`config.mk`:
```
export PLATFORM = asap7
export DESIGN_NAME = knn_stream_frontend_flat
export DESIGN_NICKNAME = d
export VERILOG_FILES = /design/src/rtl/knn_pkg.sv /design/src/rtl/knn_stream_frontend_if.sv /design/src/rtl/knn_stream_frontend.sv /design/src/flat_wrapper.sv
export SDC_FILE = /design/constraint.sdc
export NUM_CORES = 1
export LEC_CHECK = 0
export ABC_CLOCK_PERIOD_IN_PS = 250
export BUFFER_PORTS_ARGS = -buffer_cell BUFx2_ASAP7_75t_R
export CORE_MARGIN = 2.5
export CORE_UTILIZATION = 48
export CORNER = TC
export DETAILED_ROUTE_END_ITERATION = 10
export PLACE_DENSITY_LB_ADDON = 0.05
export SETUP_SLACK_MARGIN = 30.0
export SYNTH_ARGS = -nofsm -noshare
export SYNTH_HDL_FRONTEND = slang
export SYNTH_SLANG_ARGS = --single-unit
```
`constraint.sdc`:
```
# times in ps, capacitances in fF
create_clock -name clk -period 250 [get_ports clk]
set_input_delay 12.5 -clock clk [delete_from_list [all_inputs] [get_ports clk]]
set_output_delay 12.5 -clock clk [all_outputs]
set_load 2 [all_outputs]
```
`src/rtl/knn_pkg.sv`:
```
// Shared types and constants for the kNN stream front end.
//   knn_state_e : front-end FSM states
//   KNN_*       : default word width, result count and points per frame
//   point_base  : low bit index of point i inside the packed core bus
package knn_pkg;

  localparam int unsigned KNN_W = 32;
  localparam int unsigned KNN_K = 2;
  localparam int unsigned KNN_N = 4;

  typedef enum logic [1:0] {
    ST_IDLE   = 2'd0,
    ST_LOAD   = 2'd1,
    ST_SETTLE = 2'd2,
    ST_OUT    = 2'd3
  } knn_state_e;

  // Points fill downward from just below the query; the last point lands at bit 0.
  function automatic int unsigned point_base(input int unsigned idx,
                                             input int unsigned n,
                                             input int unsigned w);
    return (n - 1 - idx) * w;
  endfunction

endpackage

```
`src/rtl/knn_stream_frontend_if.sv`:
```
// Input beat stream and result stream of the kNN front end.
//   in_valid/in_ready/in_sop/in_data : query/point beats (sop marks the query)
//   out_valid/out_ready/out_data     : captured K-word result
//   master : traffic source / result sink
//   slave  : the front end
interface knn_stream_frontend_if
  import knn_pkg::*;
#(
  parameter int unsigned W = KNN_W,
  parameter int unsigned K = KNN_K
) ();

  logic           in_valid;
  logic           in_ready;
  logic           in_sop;
  logic [W-1:0]   in_data;
  logic           out_valid;
  logic           out_ready;
  logic [W*K-1:0] out_data;

  modport master (
    output in_valid, in_sop, in_data, out_ready,
    input  in_ready, out_valid, out_data
  );

  modport slave (
    input  in_valid, in_sop, in_data, out_ready,
    output in_ready, out_valid, out_data
  );

endinterface

```
`src/rtl/knn_stream_frontend.sv`:
```
// Sequential front end for the combinational kNN core.
// Collects one query and N points, presents them packed to the core, waits
// SETTLE_CYC cycles, then captures the core result for a valid/ready output.
//   clk, rst_n  : clock, async active-low reset
//   strm        : input beat stream and result stream (slave side)
//   knn_p_input : registered packed bus {query, point0 .. pointN-1} to the core
//   knn_o       : combinational result from the core
//   busy        : high whenever the FSM is not idle
//   frame_err   : one-cycle pulse on an orphan point or a mid-frame restart
module knn_stream_frontend
  import knn_pkg::*;
#(
  parameter int unsigned W          = KNN_W,
  parameter int unsigned K          = KNN_K,
  parameter int unsigned N          = KNN_N,
  parameter int unsigned SETTLE_CYC = 1
) (
  input  logic                 clk,
  input  logic                 rst_n,
  knn_stream_frontend_if.slave strm,
  output logic [(N+1)*W-1:0]   knn_p_input,
  input  logic [W*K-1:0]       knn_o,
  output logic                 busy,
  output logic                 frame_err
);

  localparam int unsigned BUS_W = (N + 1) * W;
  localparam int unsigned RES_W = W * K;
  localparam int unsigned CNT_W = (N > 1) ? $clog2(N) : 1;
  localparam int unsigned SET_W = (SETTLE_CYC > 0) ? $clog2(SETTLE_CYC + 1) : 1;

  localparam logic [CNT_W-1:0] LAST_PT    = CNT_W'(N - 1);
  localparam logic [SET_W-1:0] SETTLE_LIM = SET_W'(SETTLE_CYC);

  knn_state_e        state_q, state_d;
  logic [CNT_W-1:0]  wcnt_q, wcnt_d;
  logic [SET_W-1:0]  scnt_q, scnt_d;
  logic [BUS_W-1:0]  bus_q, bus_d;
  logic [RES_W-1:0]  res_q, res_d;
  logic              ovalid_q, ovalid_d;
  logic              ferr_q, ferr_d;
  logic              iready_q, iready_d;
  logic              busy_q, busy_d;
  logic              accept;

  assign accept = strm.in_valid && iready_q;

  // Next-state, packing and capture logic.
  always_comb begin
    state_d  = state_q;
    wcnt_d   = wcnt_q;
    scnt_d   = scnt_q;
    bus_d    = bus_q;
    res_d    = res_q;
    ovalid_d = ovalid_q;
    ferr_d   = 1'b0;

    case (state_q)
      ST_IDLE: begin
        if (accept) begin
          if (strm.in_sop) begin
            bus_d[BUS_W-1 -: W] = strm.in_data;
            wcnt_d              = '0;
            state_d             = ST_LOAD;
          end else begin
            ferr_d = 1'b1;
          end
        end
      end

      ST_LOAD: begin
        if (accept) begin
          if (strm.in_sop) begin
            // Restart: stale points are overwritten as the new frame fills.
            bus_d[BUS_W-1 -: W] = strm.in_data;
            wcnt_d              = '0;
            ferr_d              = 1'b1;
          end else begin
            for (int unsigned i = 0; i < N; i++) begin
              if (wcnt_q == CNT_W'(i)) begin
                bus_d[point_base(i, N, W) +: W] = strm.in_data;
              end
            end
            if (wcnt_q == LAST_PT) begin
              wcnt_d  = '0;
              scnt_d  = '0;
              state_d = ST_SETTLE;
            end else begin
              wcnt_d = wcnt_q + CNT_W'(1);
            end
          end
        end
      end

      ST_SETTLE: begin
        if (scnt_q == SETTLE_LIM) begin
          res_d    = knn_o;
          ovalid_d = 1'b1;
          state_d  = ST_OUT;
        end else begin
          scnt_d = scnt_q + SET_W'(1);
        end
      end

      ST_OUT: begin
        if (strm.out_ready) begin
          ovalid_d = 1'b0;
          state_d  = ST_IDLE;
        end
      end

      default: state_d = ST_IDLE;
    endcase

    // Ready/busy are registered from the upcoming state so they track it exactly.
    iready_d = (state_d == ST_IDLE) || (state_d == ST_LOAD);
    busy_d   = (state_d != ST_IDLE);
  end

  // State and datapath registers.
  always_ff @(posedge clk or negedge rst_n) begin
    if (!rst_n) begin
      state_q  <= ST_IDLE;
      wcnt_q   <= '0;
      scnt_q   <= '0;
      bus_q    <= '0;
      res_q    <= '0;
      ovalid_q <= 1'b0;
      ferr_q   <= 1'b0;
      iready_q <= 1'b1;
      busy_q   <= 1'b0;
    end else begin
      state_q  <= state_d;
      wcnt_q   <= wcnt_d;
      scnt_q   <= scnt_d;
      bus_q    <= bus_d;
      res_q    <= res_d;
      ovalid_q <= ovalid_d;
      ferr_q   <= ferr_d;
      iready_q <= iready_d;
      busy_q   <= busy_d;
    end
  end

  assign strm.in_ready  = iready_q;
  assign strm.out_valid = ovalid_q;
  assign strm.out_data  = res_q;
  assign knn_p_input    = bus_q;
  assign busy           = busy_q;
  assign frame_err      = ferr_q;

endmodule

```
`src/flat_wrapper.sv`:
```
// flat-port wrapper written by rule: the top's interface ports become plain ports
module knn_stream_frontend_flat import knn_pkg::*;
#(
  parameter int unsigned W          = KNN_W,
  parameter int unsigned K          = KNN_K,
  parameter int unsigned N          = KNN_N,
  parameter int unsigned SETTLE_CYC = 1
)
  (clk, rst_n, knn_p_input, knn_o, busy, frame_err, strm_in_valid, strm_in_sop, strm_in_data, strm_out_ready, strm_in_ready, strm_out_valid, strm_out_data);
  knn_stream_frontend_if #(.W(W), .K(K)) strm_i ();
  input  logic clk;
  input  logic rst_n;
  output logic [(N+1)*W-1:0] knn_p_input;
  input  logic [W*K-1:0] knn_o;
  output logic busy;
  output logic frame_err;
  input wire logic [$bits(strm_i.in_valid)-1:0] strm_in_valid;
  input wire logic [$bits(strm_i.in_sop)-1:0] strm_in_sop;
  input wire logic [$bits(strm_i.in_data)-1:0] strm_in_data;
  input wire logic [$bits(strm_i.out_ready)-1:0] strm_out_ready;
  output wire logic [$bits(strm_i.in_ready)-1:0] strm_in_ready;
  output wire logic [$bits(strm_i.out_valid)-1:0] strm_out_valid;
  output wire logic [$bits(strm_i.out_data)-1:0] strm_out_data;
  assign strm_i.in_valid = strm_in_valid;
  assign strm_i.in_sop = strm_in_sop;
  assign strm_i.in_data = strm_in_data;
  assign strm_i.out_ready = strm_out_ready;
  assign strm_in_ready = strm_i.in_ready;
  assign strm_out_valid = strm_i.out_valid;
  assign strm_out_data = strm_i.out_data;
  knn_stream_frontend #(.W(W), .K(K), .N(N), .SETTLE_CYC(SETTLE_CYC)) u_core (.clk(clk), .rst_n(rst_n), .strm(strm_i), .knn_p_input(knn_p_input), .knn_o(knn_o), .busy(busy), .frame_err(frame_err));
endmodule
```
Word-level counts from Yosys, hierarchy flattened
Cells that the tools add are included.

operators by class
  add/sub/neg operators = 2
  eq/ne operators = 14
  muxes and demuxes = 36
  bitwise gates (word level) = 1
  reduce and logical (&&, ||, !) cells = 18

operators by type and width
  operator             number
  $mux 32              6
  $mux 160             1
  $mux 128             1
  $pmux 32 s2          1
  $mux 2               12
  $reduce_and 4->1     6
  $mux 1               10
  $eq 2x2->1 const B   4
  $ne 2x1->1 const B   4
  $pmux 2 s4           1
  $reduce_bool 2->1    4
  $eq 2x1->1 const B   3
  $logic_not 2->1      3
  $ne 2x2->1 const B   3
  $pmux 1 s2           3
  $reduce_and 3->1     2
  $pmux 2 s2           1
  $add 2x1->2 const B  1
  $reduce_and 2->1     1
  $add 1x1->1 const B  1
  $logic_and 1x1->1    1
  $logic_or 1x1->1     1
  $not 1->1            1

word-level totals
  register bits = 233
  input bits = 101
  output and inout port bits = 228
  word-level logic and storage cells = 84

Logic depth before layout (Yosys ltp)
Gate-level depths: netlist of run 1.

  depth after elaboration = 7
  mapped depth = 6
  depth with buffers taken out = 4

Least setup slack after synthesis of run 1
OpenSTA, ideal clock, no wires.

  path type = register to register
  start = register u_core.state_q[0]
  end = register u_core.bus_q[64] (netlist: u_core.knn_p_input[64])
  setup time = 18.9 ps
  arrival time = 236.2 ps
  required time = 231.1 ps
  slack = -5.1 ps
  cell stages (with the launch flop) = 7
  path buffers = 2
  clock period less this slack = 255.1 ps
  cell sequence = DFFASRHQNx1 > INVx2 > AND4x2 > BUFx6f > BUFx6f > AND3x1 > AO21x2

on the way
  cells in the longest elaborated chain, start to end = 2

RTL lines
  what                        RTL line                    text
  from (decl)                 knn_stream_frontend.sv:35   knn_state_e state_q, state_d;
  from (signal assigned)      knn_stream_frontend.sv:133  state_q <= state_d;
  $eq 2x1->1                  knn_stream_frontend.sv:58   case (state_q)
  $reduce_and 4->1 (no line)  --
  to (signal assigned)        knn_stream_frontend.sv:136  bus_q <= bus_d;
  to (decl)                   knn_stream_frontend.sv:38   logic [BUS_W-1:0] bus_q, bus_d;

No other way between the ends.
A chain may end at the register's enable or synchronous reset.

Worst setup path after layout of run 1
  start = register u_core.state_q[1]
  end = register u_core.res_q[62] (netlist: u_core.strm.out_data[62])

on the way
  cells in the longest elaborated chain, start to end = 2

RTL lines
  what                        RTL line                    text
  $eq 2x2->1                  knn_stream_frontend.sv:58
  $reduce_and 2->1 (no line)  --
  to (signal assigned)        knn_stream_frontend.sv:137  res_q <= res_d;
  to (decl)                   knn_stream_frontend.sv:39   logic [RES_W-1:0] res_q, res_d;

No other way between the ends.

==> results of run 1 <==
metal layers:
| layer | global-route usage, % | vias to the layer above | wire length, um |
|---|---|---|---|
| M7 | 0 | - | 0 |
| M4 | 5.25 | 255 | 849 |
| M3 | 24.4 | 1441 | 2720 |
| M1 | - | 5004 | - |
| M5 | 3.00 | 0 | 267 |
| M6 | 0 | 0 | 0 |
| M2 | 24.4 | 7623 | 1690 |
worst min-delay path by stage:
stage / from / endpoint / slack, ps / cells past startpoint
after floorplan: rst_n / u_core.strm.in_ready$_DFF_PN1_ / -14 / 0
after global placement: rst_n / u_core.strm.out_data[11]$_DFFE_PN0P_ / 22 / 1
after detailed placement: rst_n / u_core.strm.out_data[11]$_DFFE_PN0P_ / 23 / 1
after CTS: knn_o[18] / u_core.strm.out_data[18]$_DFFE_PN0P_ / -32 / 4
after global routing: knn_o[61] / u_core.strm.out_data[61]$_DFFE_PN0P_ / -1 / 6
final: knn_o[61] / u_core.strm.out_data[61]$_DFFE_PN0P_ / 4 / 6
what timing repair did:
item | CTS | global route
pin swaps | 17 | 17
setup buffers | 10 | 7
endpoints found under the hold margin | 465 | 36
endpoints found under the setup margin | 273 | 368
hold buffers | 355 | 73
cloned | 12 | 2
area by class of cell:
| type | count | share of cell area, % |
|---|---|---|
| Sequential cell | 233 | 37.4 |
| Timing Repair Buffer | 845 | 28.6 |
| Multi-Input combinational cell | 485 | 20.4 |
| Inverter | 233 | 4.34 |
| Tie cell | 233 | 4.32 |
| Clock buffer | 50 | 3.37 |
| Tap cell | 128 | 1.58 |
| Clock inverter | 1 | 0.0371 |
Yosys cell counts (2+ instances only):
cell type and number:
AND2x2 4, AND3x1 68, AO21x1 50, AO21x2 50, BUFx2 31, BUFx3 15, BUFx6f 14, DFFASRHQNx1 233
INVx1 230, INVx2 3, NAND2x1 68, NOR2x1 35, OA21x2 131, OAI21x1 2, OR3x1 69
cells by family (layout without fill, tap and decap cells):
kind of cell	Yosys count	in the layout	synth area share, %
buffers and inverters	293	1129	10.6
AND/OR/NAND/NOR	248	248	14.5
AO/OA/AOI/OAI	236	236	15.7
flip-flops	233	233	59.0
other	1	233	0.0292
XOR/XNOR	1	1	0.107
power groups by stage:
stage	registers (mW)	logic, mW	clock network (mW)
final	2.12	2.73	0.998
after global routing	2.14	2.85	1.04
after CTS	2.10	2.65	0.997
after detailed placement	2.12	2.46	0
after global placement	2.11	2.45	0
after floorplan	2.09	1.63	0
worst max-delay path, stage by stage, from the launching register on:
cell         delay [ps]
DFFASRHQNx1          66
BUFx3                30
OR3x1                39
BUFx6f               30
BUFx6f               28
NAND2x1              15
OA21x2               24
through the flow:
step / hold slack, ps / power (mW)
4_1_cts: -31.9 / 5.74
3_3_place_gp: 22.0 / 4.56
3_5_place_dp: 23.2 / 4.58
2_1_floorplan: -14.2 / 3.72
5_1_grt: -1.11 / 6.03
6_report: 4.37 / 5.84
registers in the layout, summed over array words and instances (netlist names):
signal and cells:
u_core.strm.out_valid 1, u_core.busy 1, u_core.state_q 2, u_core.frame_err 1
u_core.wcnt_q 2, u_core.scnt_q 1, u_core.strm.in_ready 1, u_core.strm.out_data 64
u_core.knn_p_input 160
==> flow_summary.ini, run 1 <==
[status]
status = finished with violations
violations = negative setup slack

[critical_path]
cp_data_required_time_ps = 328
worstSetupEndpoint = u_core.strm.out_data[62]$_DFFE_PN0P_
timing.rr.start = u_core.state_q[1]$_DFF_PN0_
cp_data_arrival_time_ps = 337
critPathLaunch = u_core.state_q[1]$_DFF_PN0_
cp-start-kind = register
r2r_cells = 6
reg2reg_slack_ps = -9
cp-end-kind = register
setup.worst_path.class = register to register
critPathMaxFanout = 11
rr_endpoint = u_core.strm.out_data[62]$_DFFE_PN0P_

[floorplan]
core-area_um2 = 304
die_w_um = 22.7
std_cell_rows = 64
fp.dieH_um = 22.7
num_io_pins = 329
initial_core_util_pct = 49.2
design.die.area_um2 = 513

[yosys]
synth_ff_type = DFFASRHQNx1
synth_warnings = 1
synth_top_area_share_pct = 59.0
yosysSeqAreaShare_pct = 59.0
synth_seq_cells = 233
synth_top_cell_by_area = DFFASRHQNx1
avgSynthCellArea_um2 = 0.148
synthCells = 1012
synthTopCellsByArea = DFFASRHQNx1, OA21x2, INVx1
yosys.cell_types.count = 24
async_flop_share_pct = 100
syn_area_um2 = 150

[cts]
cts_tree = built
clkSinkCount = 233
path_clk_slew_ps = 18
h-tree-depth = 1
cts_buffers = 28
cts_max_path_buffers = 3
root_buffer = BUFx4
clock_latency_ps = 100

[power]
p_comb_share_pct = 46.7
p_clk_share_pct = 17.1
p_seq_share_pct = 36.2
p_switching_mw = 2.06
p_sw_share_pct = 35.2
ir_drop_mv = 6.87
p_int_mw = 3.79
p_per_area_nw_per_um2 = 24800
leakagePower_nw = 178

[timing]
clock_skew_ps = 8.47
hold_viol = 0
tightest_slew_ps = 109
tns_ps = -804
fin_crit_ps = 259
period_share_pct = 104
maxSlewViolCount = 0
rsz0062_at_grt = true
setup_viol = 191
max-slew-margin-rel_pct = 66.0
fmax_ghz = 3.86
worst_slack_ps = -9.14

[finish]
final_cell_count_no_fill = 2208
final_cell_mix = BUFx2, DFFASRHQNx1, TIEHIx1
nets = 2160
drive_gt1_share_pct = 54.6
design_area_um2 = 236
multi_input_area_um2 = 48.1
area_growth_pct = 57.8
nFillCells = 1387
num_antenna_cells = 0
final_common_cell = BUFx2
seqCellArea_um2 = 88.3
final_core_util_pct = 77.6

[grt]
overflow = 0
grt_max_degree = 47
grt_pass1_wl_um = 7500
grt_usage_pct = 11.7
grt_pass1_vias = 12400

[job]
cap_violations = 0

[place]
hpwlAfterDp_um = 3390
io_buffers = 328
dp.cells = 1698
post_dp_cell_area_um2 = 191
place_ws_ps = -2.25
place_congestion = 0.564

[routing]
wire_per_inst_um = 2.50
drt_iter0_markers = 330
routed_via_density = 6.49
drc = 0
first_pass_iters = 4
drt_wl_total_um = 5530
ant_nets = 0
num_vias = 14300

[hold_path]
hold_path_class = input port to register
(Power assumes the default switching activity.)
==> run 2, diff against run 1 <==
SKIP_LAST_GASP = 1   (was default)
==> run 2 against run 1 <==
Net effect:
- the flow still finishes with violations (negative setup slack)
- largest power group unchanged
- routed wire length increased by 8.2%
- setup slack got worse by 1.9 ps
- critical path type unchanged
- sequential share of layout area decreased by 1.7 points
- via count increased by 5.7%
- clock power about the same
==> flow_summary.ini, run 2 (synthesized netlist as in run 1, its figures left out) <==
[grt]
overflow = 0
grt_pass1_wl_um = 7490
grt_pass1_vias = 12400
grt_usage_pct = 11.7
grt_max_degree = 47

[critical_path]
cp_data_arrival_time_ps = 339
cp-end-kind = register
setup.worst_path.class = register to register
cp_data_required_time_ps = 328
timing.rr.start = u_core.state_q[1]$_DFF_PN0_
critPathLaunch = u_core.state_q[1]$_DFF_PN0_
reg2reg_slack_ps = -11
cp-start-kind = register
critPathMaxFanout = 8

[floorplan]
fp.dieH_um = 22.7
std_cell_rows = 64
num_io_pins = 329
die_w_um = 22.7
design.die.area_um2 = 513
initial_core_util_pct = 49.2
core-area_um2 = 304

[cts]
cts_buffers = 28
path_clk_slew_ps = 17
cts_tree = built
h-tree-depth = 1
root_buffer = BUFx4
clock_latency_ps = 100
clkSinkCount = 233
cts_max_path_buffers = 3

[place]
place_congestion = 0.564
hpwlAfterDp_um = 3390
io_buffers = 328
post_dp_cell_area_um2 = 191

[finish]
design_area_um2 = 247
nets = 2259
final_core_util_pct = 81.2
final_common_cell = BUFx2
area_growth_pct = 65.1
largest_reg_flops = 160
drive_gt1_share_pct = 57.0
final_cell_mix = BUFx2, DFFASRHQNx1, TIEHIx1
num_antenna_cells = 0

[routing]
wire_per_inst_um = 2.59
routed_via_density = 6.56
first_pass_iters = 4
drt_wl_total_um = 5980
num_vias = 15100
dr_wl_m3_um = 2960
wl_m4_um = 987
m2_length_um = 1730
ant_nets = 0
drt_iter0_markers = 338
drc = 0

[status]
status = finished with violations
violations = negative setup slack

[timing]
clock_skew_ps = 8.05
hold_viol = 0
maxSlewViolCount = 0
setup_viol = 176
worst_slack_ps = -11.1
rsz0062_at_grt = true
fmax_ghz = 3.83
fin_crit_ps = 261
tns_ps = -748
max-slew-margin-rel_pct = 61.9
period_share_pct = 104
tightest_slew_ps = 122

[power]
ir_drop_mv = 6.98
leakagePower_nw = 194
p_per_area_nw_per_um2 = 25500

[job]
cap_violations = 0

[hold_path]
hold_path_class = input port to register
hp-start = knn_o[0]
==> run 2: cell count changes in the layout (fill, tap and decap cells not counted), moves of 3 or more <==
| cell | before | now |
|---|---|---|
| BUFx2 | 759 | 673 |
| INVx2 | 4 | 8 |
| BUFx12f | 7 | 10 |
| BUFx6f | 51 | 58 |
| INVx1 | 229 | 225 |
| BUFx3 | 28 | 204 |
==> run 2: critical path, stage by stage, from the launching register on <==
cell and delay (ps):
DFFASRHQNx1 65, BUFx3 28, AND4x2 45, BUFx6f 30
BUFx6f 23, AND3x1 26, AO21x2 17
==> run 2: area by class of cell <==
cell class / count / area [um^2]
Sequential cell: 233 / 88.3
Timing Repair Buffer: 944 / 78.3
Fill cell: 1275 / 57.1
Multi-Input combinational cell: 485 / 48.3
Inverter: 233 / 10.3
Tie cell: 233 / 10.2
Clock buffer: 50 / 7.95
Tap cell: 128 / 3.73
Clock inverter: 1 / 0.0875
==> run 2: where the power goes <==
group	total, mW	switching, mW	internal, mW
registers	2.07	0.255	1.81
clock network	1.00	0.405	0.598
logic	3.24	1.53	1.71
total	6.31	2.19	4.12
==> run 2: per-layer routing <==
layer	GRT usage, %	share of wire (%)	vias up
M1	-	-	5202
M2	24.4	29	8064
M3	24.4	49	1608
M4	5.25	17	268
M5	2.97	5.0	0
M6	0	0	0
M7	0	0	-
==> run 2: path summary, 6_finish.rpt <==
kind	endpoint	depth (start not counted)
setup / recovery	u_core.knn_p_input[94]$_DFFE_PN0P_	6
hold / removal	u_core.strm.out_data[0]$_DFFE_PN0P_	6
setup reg to reg	u_core.knn_p_input[94]$_DFFE_PN0P_	6
hold reg to reg	u_core.knn_p_input[101]$_DFFE_PN0P_	2
max in group asynchronous	u_core.strm.out_data[62]$_DFFE_PN0P_	8
min in group asynchronous	u_core.knn_p_input[49]$_DFFE_PN0P_	7
==> run 2: stage by stage <==
step                total power, mW  std cells  setup WS (ps)  hold WS [ps]
finish                         6.31       2307          -11.1          5.21
global placement               4.56       1698          0.558          22.0
detailed placement             4.58       1698          -2.25          23.2
global route                   6.49       2307          -13.5        -0.271
floorplan                      3.72       1244          -4.78         -14.2
CTS                            5.74       2126          -3.52         -31.9
==> run 2: repair_timing <==
item                                    CTS  global route
endpoints found under the setup margin  273           367
gates cloned                             12            10
setup buffers                            10            98
endpoints found under the hold margin   465            36
pin swaps                                 3             9
hold buffers                            355            73
